## config.mk

```make
export PLATFORM = asap7
export DESIGN_NAME = imem_loader
export DESIGN_NICKNAME = d
export VERILOG_FILES = /design/src/rtl/imem_loader.sv
export SDC_FILE = /design/constraint.sdc
export NUM_CORES = 1
export LEC_CHECK = 0
export ABC_AREA = 0
export BUFFER_PORTS_ARGS = -buffer_cell BUFx2_ASAP7_75t_R
export CORE_ASPECT_RATIO = 0.9
export CORE_UTILIZATION = 55
export CORNER = WC
export DETAILED_ROUTE_END_ITERATION = 10
export PLACE_DENSITY = 0.85
export SETUP_SLACK_MARGIN = 30.0
export SYNTH_ARGS = -nofsm -noshare
export SYNTH_HDL_FRONTEND = slang
export SYNTH_SLANG_ARGS = --single-unit
export TNS_END_PERCENT = 10
```

## constraint.sdc

```tcl
# times in ps, capacitances in fF
create_clock -name clk -period 670 [get_ports clk]
set_input_delay 134 -clock clk [delete_from_list [all_inputs] [get_ports clk]]
set_output_delay 134 -clock clk [all_outputs]
set_load 1 [all_outputs]
```

## src/rtl/imem_loader.sv

```systemverilog
// Boot-time instruction-memory loader: length-prefixed little-endian byte stream -> 32-bit word writes.
// Optional trailing checksum byte when IMEM_LOADER_CHECKSUM_EN is defined.
module imem_loader #(
  parameter int ADDR_WIDTH = 10,
  parameter int DATA_WIDTH = 32
) (
  input  logic                  clk,
  input  logic                  rst_n,
  input  logic                  start_i,
  input  logic [7:0]            rx_data_i,
  input  logic                  rx_valid_i,
  output logic                  rx_ready_o,
  output logic                  mem_we_o,
  output logic [ADDR_WIDTH-1:0] mem_waddr_o,
  output logic [DATA_WIDTH-1:0] mem_wdata_o,
  output logic                  cpu_hold_o,
  output logic                  busy_o,
  output logic                  done_o,
  output logic                  error_o
);

  localparam logic [31:0] CAPACITY = 32'd1 << (ADDR_WIDTH - 2);

`ifdef IMEM_LOADER_CHECKSUM_EN
  typedef enum logic [2:0] {IDLE, LEN_LO, LEN_HI, DATA, CHK, DONE} state_t;
`else
  typedef enum logic [2:0] {IDLE, LEN_LO, LEN_HI, DATA, DONE} state_t;
`endif

  state_t                state_q, state_d;
  logic [15:0]           len_q, len_d;
  logic [15:0]           word_idx_q, word_idx_d;
  logic [1:0]            byte_idx_q, byte_idx_d;
  logic [23:0]           buf_q, buf_d;
  logic                  mem_we_q, mem_we_d;
  logic [ADDR_WIDTH-1:0] mem_waddr_q, mem_waddr_d;
  logic [DATA_WIDTH-1:0] mem_wdata_q, mem_wdata_d;
  logic                  error_q, error_d;
`ifdef IMEM_LOADER_CHECKSUM_EN
  logic [7:0]            sum_q, sum_d;
`endif

  logic        accept;
  logic [15:0] len_full;
  logic [15:0] word_idx_inc;

  assign rx_ready_o  = (state_q == LEN_LO) || (state_q == LEN_HI) || (state_q == DATA)
`ifdef IMEM_LOADER_CHECKSUM_EN
                       || (state_q == CHK)
`endif
                       ;
  assign busy_o      = (state_q != IDLE);
  assign cpu_hold_o  = (state_q != IDLE);
  assign done_o      = (state_q == DONE);
  assign mem_we_o    = mem_we_q;
  assign mem_waddr_o = mem_waddr_q;
  assign mem_wdata_o = mem_wdata_q;
  assign error_o     = error_q;

  always_comb begin
    state_d      = state_q;
    len_d        = len_q;
    word_idx_d   = word_idx_q;
    byte_idx_d   = byte_idx_q;
    buf_d        = buf_q;
    mem_we_d     = 1'b0;
    mem_waddr_d  = mem_waddr_q;
    mem_wdata_d  = mem_wdata_q;
    error_d      = error_q;
`ifdef IMEM_LOADER_CHECKSUM_EN
    sum_d        = sum_q;
`endif
    accept       = rx_valid_i && rx_ready_o;
    len_full     = {rx_data_i, len_q[7:0]};
    word_idx_inc = word_idx_q + 16'd1;

    case (state_q)
      IDLE: begin
        if (start_i) begin
          state_d    = LEN_LO;
          error_d    = 1'b0;
          word_idx_d = '0;
          byte_idx_d = '0;
`ifdef IMEM_LOADER_CHECKSUM_EN
          sum_d      = '0;
`endif
        end
      end
      LEN_LO: begin
        if (accept) begin
          len_d   = {8'h00, rx_data_i};
          state_d = LEN_HI;
        end
      end
      LEN_HI: begin
        if (accept) begin
          len_d = len_full;
          if (len_full == 16'd0) begin
            state_d = DONE;
          end else if ({16'd0, len_full} > CAPACITY) begin
            error_d = 1'b1;
            state_d = DONE;
          end else begin
            state_d = DATA;
          end
        end
      end
      DATA: begin
        if (accept) begin
`ifdef IMEM_LOADER_CHECKSUM_EN
          sum_d = sum_q + rx_data_i;
`endif
          if (byte_idx_q == 2'd3) begin
            // Top lane comes straight from the input so the word is written without an extra cycle.
            mem_wdata_d = DATA_WIDTH'({rx_data_i, buf_q});
            mem_waddr_d = ADDR_WIDTH'({word_idx_q, 2'b00});
            mem_we_d    = 1'b1;
            word_idx_d  = word_idx_inc;
            byte_idx_d  = '0;
            if (word_idx_inc == len_q) begin
`ifdef IMEM_LOADER_CHECKSUM_EN
              state_d = CHK;
`else
              state_d = DONE;
`endif
            end
          end else begin
            case (byte_idx_q)
              2'd0:    buf_d[7:0]   = rx_data_i;
              2'd1:    buf_d[15:8]  = rx_data_i;
              default: buf_d[23:16] = rx_data_i;
            endcase
            byte_idx_d = byte_idx_q + 2'd1;
          end
        end
      end
`ifdef IMEM_LOADER_CHECKSUM_EN
      CHK: begin
        if (accept) begin
          if (8'(sum_q + rx_data_i) != 8'd0) error_d = 1'b1;
          state_d = DONE;
        end
      end
`endif
      DONE: state_d = IDLE;
      default: state_d = IDLE;
    endcase
  end

  always_ff @(posedge clk or negedge rst_n) begin
    if (!rst_n) begin
      state_q     <= IDLE;
      len_q       <= '0;
      word_idx_q  <= '0;
      byte_idx_q  <= '0;
      buf_q       <= '0;
      mem_we_q    <= 1'b0;
      mem_waddr_q <= '0;
      mem_wdata_q <= '0;
      error_q     <= 1'b0;
`ifdef IMEM_LOADER_CHECKSUM_EN
      sum_q       <= '0;
`endif
    end else begin
      state_q     <= state_d;
      len_q       <= len_d;
      word_idx_q  <= word_idx_d;
      byte_idx_q  <= byte_idx_d;
      buf_q       <= buf_d;
      mem_we_q    <= mem_we_d;
      mem_waddr_q <= mem_waddr_d;
      mem_wdata_q <= mem_wdata_d;
      error_q     <= error_d;
`ifdef IMEM_LOADER_CHECKSUM_EN
      sum_q       <= sum_d;
`endif
    end
  end

endmodule

```

==> flow_metrics.env, run 1 <==
export IMPL_routed_via_count=5031
export IMPL_clock_skew_final_ps=7.13
export IMPL_finalHoldViolCount=0
export IMPL_fmax_mhz=1640
export IMPL_vias_per_cell=6.75
export IMPL_critPathLaunchType="register"
export IMPL_holdCritStartpoint="rx_data_i[2]"
export IMPL_wl_m2_um=470
export IMPL_p_switching_mw=0.217
export IMPL_grt_pass1_wl_mm=2.21
export IMPL_drive_gt1_share_pct=30.5
export IMPL_synth_xor_xnor_area_share_pct=5.46
export IMPL_timing_final_ws_setup_ps=61.3
export IMPL_drc=0
export IMPL_clkSlewWorstSetupHoldPaths_ps=42
export IMPL_grt_max_degree=73
export IMPL_port_buffers=57
export IMPL_stdcell_area_um2=87.0
export IMPL_postRouteAntennaNets=0
export IMPL_wl_per_cell_um=1.83
export IMPL_routed_wl_m3_um=685
export IMPL_cp_startpoint="state_q[2]"
export IMPL_whs_ps=79.0
export IMPL_cts_setup_buffers=0
export IMPL_fin_crit_ps=609
export IMPL_finish_cell_count_without_fillers=745
export IMPL_synth_most_common_cell="DFFASRHQNx1"
export IMPL_routed_wl_mm=1.36
export IMPL_preCtsSetupSlack_ps=70.7
export IMPL_peakVddDrop_uv=1970
export IMPL_tightest_slew_ps=263
export IMPL_core_um2=137
export IMPL_fin_crit_sh_pct=90.8
export IMPL_start_util_pct=55.9
export IMPL_pwr_density_cell_nw_per_um2=7380
export IMPL_crit_type="register to register"
export IMPL_die_w_um=14.4
export IMPL_nets=671
export IMPL_synth_warnings=1
export IMPL_placed_area_um2=85.3
export IMPL_synth_comb_area_leader="compound AO/OA/AOI/OAI gates"
export IMPL_holdPathStages=2
export IMPL_clock_latency_ps=97
export IMPL_crit_top_cell="OR3x1"
export IMPL_min_path_type="input pin to register"
export IMPL_finalPower_mw=0.642
export IMPL_synth_ff_type="DFFASRHQNx1"
export IMPL_globalplace_congestion=0.561
export IMPL_crit_buf_inv=3
export IMPL_yosys_area_share_simple_pct=15.9
export IMPL_synth_distinct_cells=35
export IMPL_row_count=41
export IMPL_hold_buffers=0
export IMPL_setup_viol=0
export IMPL_critical_path_arrival_ps=678
export IMPL_pwr_share_comb_pct=44.8
export IMPL_yosys_top_cells_area="DFFASRHQNx1 51%, OA21x2 7.6%, NAND2x1 5.5%"
export IMPL_syn_avg_cell_area_um2=0.147
export IMPL_yosysSeqAreaShare_pct=51.0
export IMPL_highest_layer="M5"
export IMPL_reg2reg_depth=7
export IMPL_critPathMaxFanout=28
export IMPL_m4_length_um=169
export IMPL_relSlewSlack_pct=17.7
export IMPL_rsz0062_at_grt="no"
export IMPL_final_util_pct=63.6
export IMPL_worstSetupEndpointType="register"
export IMPL_p_int_mw=0.424
export IMPL_seq_power_share_pct=43.0
export IMPL_netlist_instances=520
export IMPL_status="finished clean"
export IMPL_r2r_start="state_q[2]"
export IMPL_synth_fa_ha_area_share_pct=0
export IMPL_synth_async_sr_flop_share_pct=100
export IMPL_area_delta_synth_final_pct=13.6
export IMPL_power_leakage_nw=795
export IMPL_die_h_um=13.2
export IMPL_drt_pass1_iterations=3
export IMPL_dpl_cell_count=730
export IMPL_die_area_um2=190
export IMPL_cts_buffer_depth=2
export IMPL_critPathTopFamily="buffers and inverters"
export IMPL_maxCapViolCount=0
export IMPL_slew_violations=0
export IMPL_io_pins=60
export IMPL_cts_sinks=103
export IMPL_crit_required_ps=739
export IMPL_antenna_cells=0
export IMPL_swShare_pct=33.8
export IMPL_netlist_area_leader_share_pct=51.0
export IMPL_cts_max_level=3
export IMPL_fillers=702
export IMPL_gr_usage_all_layers_pct=8.87
export IMPL_grt_remaining_overflow=0
export IMPL_dpl_hpwl_um=983
export IMPL_critical_path_slowest_cell="DFFASRHQNx1"
export IMPL_worstPathCellList="INVx1 > OR3x1 > OR3x1 > OR2x2 > INVx3 > BUFx2 > OA21x2"
export IMPL_cp_depth=7
export IMPL_synth_common_cells="103 x DFFASRHQNx1, 73 x INVx1, 57 x OA21x2"
export IMPL_p_clk_share_pct=12.2
export IMPL_cts_resized=0
export IMPL_synth_compound_area_share_pct=19.0
export IMPL_synth_area_leader_cell="DFFASRHQNx1"
export IMPL_cpPeakStageDelay_ps=119
export IMPL_tns_ps=0
export IMPL_grt_pass1_vias=4585
export IMPL_cts_tree="done"
export IMPL_synthesis_area_um2=76.6
export IMPL_cts_root_buf="BUFx4"
export IMPL_synth_ff_latch_count=103
export IMPL_drtIter0Drc=173
export IMPL_cts_buffers=9
## placed cells by master (no fill, tap or decap), drive strengths merged, types with 5 or more instances in the layout
cell type	netlist	final
NOR2	19	19
OR2	5	5
OR4	6	6
NAND2	48	48
TIEHI	1	103
AND4	6	6
AOI21	10	10
OR3	14	14
OA21	57	57
AO32	12	12
AND2	22	22
BUF	42	80
INV	74	76
XNOR2	22	22
OAI21	13	13
DFFASRHQN	103	103
AO21	41	41
AND3	7	7
## final timing paths
path                                    to  slack, ps
setup / recovery           mem_wdata_o[13]         61
hold / removal                    len_q[2]         79
setup reg to reg           mem_wdata_o[13]         61
hold reg to reg             mem_waddr_o[8]         83
max in group asynchronous   mem_waddr_o[2]        411
min in group asynchronous  mem_wdata_o[29]         87
## worst register-to-register path, stage delays in order (launching register included)
cell         delay [ps]
DFFASRHQNx1         119
INVx1                56
OR3x1                82
OR3x1                67
OR2x2                48
INVx3                54
BUFx2               100
OA21x2               54
## final cells by class
| class | instances | area, µm² | share of cell area [%] |
|---|---|---|---|
| timing repair buffer | 67 | 5.09 | 5.85 |
| tap | 82 | 2.39 | 2.75 |
| sequential | 103 | 39.0 | 44.9 |
| clock inverter | 2 | 0.146 | 0.168 |
| clock buffer | 13 | 1.57 | 1.81 |
| tie | 105 | 4.59 | 5.28 |
| multi-input combinational | 299 | 30.9 | 35.5 |
| inverter | 74 | 3.27 | 3.75 |
## flip-flops by register name, summed over array words and instances (netlist names)
| register | count |
|---|---|
| error_o | 1 |
| buf_q | 24 |
| mem_we_o | 1 |
| mem_wdata_o | 32 |
| word_idx_q | 16 |
| mem_waddr_o | 8 |
| byte_idx_q | 2 |
| state_q | 3 |
| len_q | 16 |
## logic make-up (layout without fill, tap and decap cells)
family,after synthesis,in the layout
AO/OA/AOI/OAI,141,141
other,2,105
XOR/XNOR,26,26
buffers and inverters,116,156
AND/OR/NAND/NOR,132,132
flip-flops,103,103
## per-layer routing
layer  track usage, %  vias up
M1                  -     1846
M2               20.5     2773
M3               17.7      377
M4               3.08       35
M5               2.44        0
M6                  0        0
M7                  0        -
## power by group through the flow
stage | logic (mW) | clock network [mW] | registers (mW)
global route | 0.301 | 0.0830 | 0.280
floorplan | 0.242 | 0 | 0.271
global placement | 0.281 | 0 | 0.279
finish | 0.288 | 0.0783 | 0.276
CTS | 0.288 | 0.0790 | 0.276
detailed placement | 0.286 | 0 | 0.280
(Power assumes the default switching activity.)
==> run 2, diff against run 1 <==
--- a/config.mk
+++ b/config.mk
@@ -13,6 +13,7 @@
 export DETAILED_ROUTE_END_ITERATION = 10
 export PLACE_DENSITY = 0.85
 export SETUP_SLACK_MARGIN = 30.0
+export SLEW_MARGIN = 10
 export SYNTH_ARGS = -nofsm -noshare
 export SYNTH_HDL_FRONTEND = slang
 export SYNTH_SLANG_ARGS = --single-unit
==> constraint.sdc (replaced) <==
# times in ps, capacitances in fF
create_clock -name clk -period 730 [get_ports clk]
set_input_delay 146 -clock clk [delete_from_list [all_inputs] [get_ports clk]]
set_output_delay 146 -clock clk [all_outputs]
set_load 1 [all_outputs]
==> run 2 against run 1 <==
  * Final cell count is 0.13% lower
  * Register-to-register slack improved by 16 ps
  * Count of clock-buffer cells in the layout unchanged
  * Non-clock buffer count fell by 1
  * Flip-flop and latch count unchanged
  * Critical path type unchanged
  * Critical endpoint is now word_idx_q[6]
==> flow_metrics.env, run 2 (synthesized netlist as in run 1, its figures left out) <==
export IMPL_status="finished clean"
export IMPL_routed_via_count=5039
export IMPL_wl_m2_um=486
export IMPL_area_delta_synth_final_pct=14.1
export IMPL_cts_tree="done"
export IMPL_grt_max_degree=74
export IMPL_highest_layer="M5"
export IMPL_pwr_share_comb_pct=44.7
export IMPL_relSlewSlack_pct=29.4
export IMPL_most_common_layout_cells="103 x DFFASRHQNx1, 103 x TIEHIx1, 73 x INVx1"
export IMPL_clock_latency_ps=98
export IMPL_m4_length_um=180
export IMPL_largest_reg_flops=32
export IMPL_routed_wl_m3_um=669
export IMPL_antenna_cells=0
export IMPL_clkSlewWorstSetupHoldPaths_ps=42
export IMPL_clock_skew_final_ps=7.08
export IMPL_cts_root_buf="BUFx4"
export IMPL_cts_buffers=9
export IMPL_die_h_um=13.2
export IMPL_critPathMaxFanout=43
export IMPL_drt_pass1_iterations=4
export IMPL_dpl_hpwl_um=974
export IMPL_pwr_density_cell_nw_per_um2=6720
export IMPL_fin_crit_sh_pct=89.5
export IMPL_finalPower_mw=0.587
export IMPL_cts_resized=0
export IMPL_power_leakage_nw=803
export IMPL_critPathLaunchType="register"
export IMPL_tightest_slew_ps=226
export IMPL_maxCapViolCount=0
export IMPL_setup_viol=0
export IMPL_fin_crit_ps=653
export IMPL_globalplace_congestion=0.584
export IMPL_grt_pass1_wl_mm=2.26
export IMPL_grt_pass1_vias=4571
export IMPL_row_count=41
export IMPL_drc=0
export IMPL_vias_per_cell=6.77
export IMPL_io_pins=60
export IMPL_reg2reg_depth=8
export IMPL_postRouteAntennaNets=0
export IMPL_p_clk_share_pct=12.2
export IMPL_swShare_pct=33.7
export IMPL_cts_sinks=103
export IMPL_core_um2=137
export IMPL_p_int_mw=0.388
export IMPL_cts_buffer_depth=2
export IMPL_peakVddDrop_uv=2350
export IMPL_tns_ps=0
export IMPL_hold_buffers=0
export IMPL_crit_type="register to register"
export IMPL_cts_max_level=3
export IMPL_fmax_mhz=1530
export IMPL_p_switching_mw=0.198
export IMPL_critical_path_arrival_ps=724
export IMPL_wl_per_cell_um=1.85
export IMPL_drive_gt1_share_pct=30.4
export IMPL_finalHoldViolCount=0
export IMPL_nets=670
export IMPL_slew_violations=0
export IMPL_start_util_pct=55.9
export IMPL_drtIter0Drc=114
export IMPL_gr_usage_all_layers_pct=9.09
export IMPL_min_path_type="input pin to asynchronous set/reset pin"
export IMPL_crit_required_ps=801
export IMPL_worstSetupEndpointType="register"
export IMPL_rsz0062_at_grt="no"
export IMPL_die_area_um2=190
export IMPL_grt_remaining_overflow=0
export IMPL_routed_wl_mm=1.38
export IMPL_seq_power_share_pct=43.1
export IMPL_cts_setup_buffers=0
export IMPL_die_w_um=14.4
export IMPL_port_buffers=57
run 2: changes by cell type in the layout (fill, tap and decap cells not counted), sizes merged:
cell	delta
BUF	-1
run 2: worst paths after layout:
| path | startpoint | end | slack (ps) |
|---|---|---|---|
| min reg2reg | mem_waddr_o[7] | mem_waddr_o[7] | 83 |
| max | state_q[2] | word_idx_q[6] | 77 |
| max reg2reg | state_q[2] | word_idx_q[6] | 77 |
| min | rst_n | word_idx_q[6] | 44 |
| min in group clk | mem_waddr_o[7] | mem_waddr_o[7] | 83 |
| max in group asynchronous | rst_n | mem_wdata_o[10] | 469 |
run 2: area by class of cell:
type,instances,area (µm²)
fillers,677,49.5
clock inverters,2,0.160
inverters,74,3.27
well taps,82,2.39
repair buffers,66,5.50
flip-flops and latches,103,39.0
tie cells,105,4.59
clock buffers,13,1.55
multi-input cells,299,30.9
run 2: power by group through the flow:
| stage | clock network, mW | logic, mW | registers [mW] |
|---|---|---|---|
| after floorplan | 0 | 0.222 | 0.249 |
| after global placement | 0 | 0.257 | 0.256 |
| after detailed placement | 0 | 0.261 | 0.257 |
| after CTS | 0.0723 | 0.262 | 0.253 |
| after global routing | 0.0762 | 0.277 | 0.257 |
| final | 0.0718 | 0.262 | 0.253 |
run 2: routing by layer:
metal  global-route usage [%]  up-vias
M1                          -     1844
M2                       21.9     2774
M4                       3.02       39
M7                          0        -
M5                       2.63        0
M6                          0        0
M3                       17.5      382
run 2: critical path, stage by stage, from the launching register on:
cell,delay (ps)
DFFASRHQNx1,119
INVx1,56
OR3x1,81
OR3x1,68
OR2x2,83
INVx3,50
BUFx6f,67
AND2x2,52
AO32x1,37
run 2: per-stage QoR:
stage | hold slack (ps) | instances | util (%) | area, µm² | setup WS (ps)
after floorplan | 80.6 | 623 | - | 81.1 | 156
after global placement | 85.4 | 727 | 62.1 | 85.1 | 108
after detailed placement | 84.8 | 727 | 62.1 | 85.1 | 86.8
after CTS | 84.0 | 742 | 63.4 | 86.8 | 83.4
after global routing | 38.0 | 744 | 63.9 | 87.4 | 56.5
final | 44.0 | 744 | 63.9 | 87.4 | 77.0
==> run 3, diff against run 2 <==
--- a/config.mk
+++ b/config.mk
@@ -10,6 +10,7 @@
 export CORE_ASPECT_RATIO = 0.9
 export CORE_UTILIZATION = 55
 export CORNER = WC
+export CTS_BUF_LIST = BUFx4_ASAP7_75t_R BUFx8_ASAP7_75t_R
 export DETAILED_ROUTE_END_ITERATION = 10
 export PLACE_DENSITY = 0.85
 export SETUP_SLACK_MARGIN = 30.0
==> run 3 against run 2 <==
  * Clock power fell by 4.5%
  * Worst setup slack got worse by 1.2 ps
  * Count of clock-buffer cells in the layout fell by 1
  * Sequential share of layout area rose by 0.060 points
  * Die area did not move
  * Design area fell by 0.13%
  * Critical path depth did not move
  * Routed wire length did not move
  * Flip-flop and latch count did not move
  * Register-to-register slack barely moved
  * Critical path type unchanged
  * Largest power group unchanged
==> flow_metrics.env, run 3 (synthesized netlist as in run 1, its figures left out) <==
export IMPL_min_path_type="input pin to asynchronous set/reset pin"
export IMPL_start_util_pct=55.9
export IMPL_cts_resized=0
export IMPL_drt_pass1_iterations=3
export IMPL_cts_buffer_depth=2
export IMPL_io_pins=60
export IMPL_grt_pass1_vias=4575
export IMPL_routed_via_count=5032
export IMPL_crit_buf_inv=3
export IMPL_gr_usage_all_layers_pct=9.09
export IMPL_fmax_mhz=1530
export IMPL_power_leakage_nw=800
export IMPL_drc=0
export IMPL_worstSetupEndpointType="register"
export IMPL_globalplace_congestion=0.584
export IMPL_maxCapViolCount=0
export IMPL_setup_viol=0
export IMPL_die_h_um=13.2
export IMPL_clkSlewWorstSetupHoldPaths_ps=41
export IMPL_critPathTopFamily="simple AND/OR/NAND/NOR gates"
export IMPL_worstPathCellList="INVx1 > OR3x1 > OR3x1 > OR2x2 > INVx3 > BUFx6f > AND2x2 > AO32x1"
export IMPL_crit_required_ps=801
export IMPL_drive_gt1_share_pct=30.4
export IMPL_cts_sinks=103
export IMPL_grt_max_degree=74
export IMPL_area_delta_synth_final_pct=14.0
export IMPL_tns_ps=0
export IMPL_largest_reg_flops=32
export IMPL_postRouteAntennaNets=0
export IMPL_nets=670
export IMPL_crit_top_cell="OR3x1"
export IMPL_fin_crit_sh_pct=89.6
export IMPL_drtIter0Drc=128
export IMPL_antenna_cells=0
export IMPL_grt_pass1_wl_mm=2.26
export IMPL_routed_wl_mm=1.38
export IMPL_clock_skew_final_ps=7.19
export IMPL_status="finished clean"
export IMPL_die_w_um=14.4
export IMPL_r2r_start="state_q[2]"
export IMPL_pwr_density_cell_nw_per_um2=6700
export IMPL_clock_latency_ps=98
export IMPL_wl_per_cell_um=1.85
export IMPL_port_buffers=57
export IMPL_most_common_layout_cells="103 x DFFASRHQNx1, 103 x TIEHIx1, 73 x INVx1"
export IMPL_fillers=674
export IMPL_cts_buffers=9
export IMPL_crit_type="register to register"
export IMPL_cts_tree="done"
export IMPL_cts_root_buf="BUFx4"
export IMPL_stdcell_area_um2=87.3
export IMPL_placed_area_um2=85.1
export IMPL_critPathLaunchType="register"
export IMPL_grt_remaining_overflow=0
export IMPL_peakVddDrop_uv=2360
export IMPL_cts_setup_buffers=0
export IMPL_rsz0062_at_grt="no"
export IMPL_dpl_hpwl_um=974
export IMPL_vias_per_cell=6.76
export IMPL_relSlewSlack_pct=29.9
export IMPL_tightest_slew_ps=224
export IMPL_core_um2=137
export IMPL_fin_crit_ps=654
export IMPL_cpPeakStageDelay_ps=120
export IMPL_die_area_um2=190
export IMPL_slew_violations=0
export IMPL_cp_startpoint="state_q[2]"
export IMPL_cts_max_level=3
export IMPL_critical_path_slowest_cell="DFFASRHQNx1"
export IMPL_critical_path_arrival_ps=725
export IMPL_finalHoldViolCount=0
export IMPL_critPathMaxFanout=43
export IMPL_row_count=41
export IMPL_hold_buffers=0
-- run 3: layer usage --
layer	vias up	wire length (µm)	global-route usage, %	share of wire, %
M1	1844	-	-	-
M2	2765	480	21.8	35
M3	382	666	17.5	48
M4	41	188	3.02	14
M5	0	41	2.63	3.0
M6	0	0	0	0
M7	-	0	0	0
-- run 3: area by class of cell --
type	instances	area (µm²)	share of cell area, %
sequential	103	39.0	44.7
tie	105	4.59	5.26
clock inverter	3	0.219	0.251
clock buffer	12	1.37	1.57
tap	82	2.39	2.74
inverter	74	3.27	3.74
timing repair buffer	66	5.50	6.30
multi-input combinational	299	30.9	35.4
-- run 3: path summary, 6_finish.rpt --
kind                                    to  slack, ps  cells after the start
max                          word_idx_q[6]         76                      8
min                          word_idx_q[6]         45                      1
max reg2reg                  word_idx_q[6]         76                      8
min reg2reg                 mem_waddr_o[7]         83                      1
max in group asynchronous  mem_wdata_o[10]        470                      4
min in group clk            mem_waddr_o[7]         83                      1
-- run 3: report_power, final --
part,total (mW),switching [mW],internal (mW)
clock,0.0686,0.0408,0.0278
combinational,0.263,0.115,0.147
sequential,0.253,0.0422,0.211
total,0.584,0.199,0.385
-- run 3: metrics by stage --
step	std cells	setup WS [ps]	power, mW	hold slack (ps)	util, %
after floorplan	623	156	0.471	80.6	-
after global placement	727	108	0.513	85.4	62.1
after global routing	744	56.5	0.607	38.0	63.8
after detailed placement	727	86.8	0.518	84.8	62.1
after CTS	742	83.4	0.585	84.0	63.3
final	744	75.8	0.584	44.6	63.8
-- run 3: worst reg2reg max path: stages (launching register included) --
cell         delay (ps)
DFFASRHQNx1         120
INVx1                56
OR3x1                82
OR3x1                69
OR2x2                83
INVx3                51
BUFx6f               68
AND2x2               63
AO32x1               37
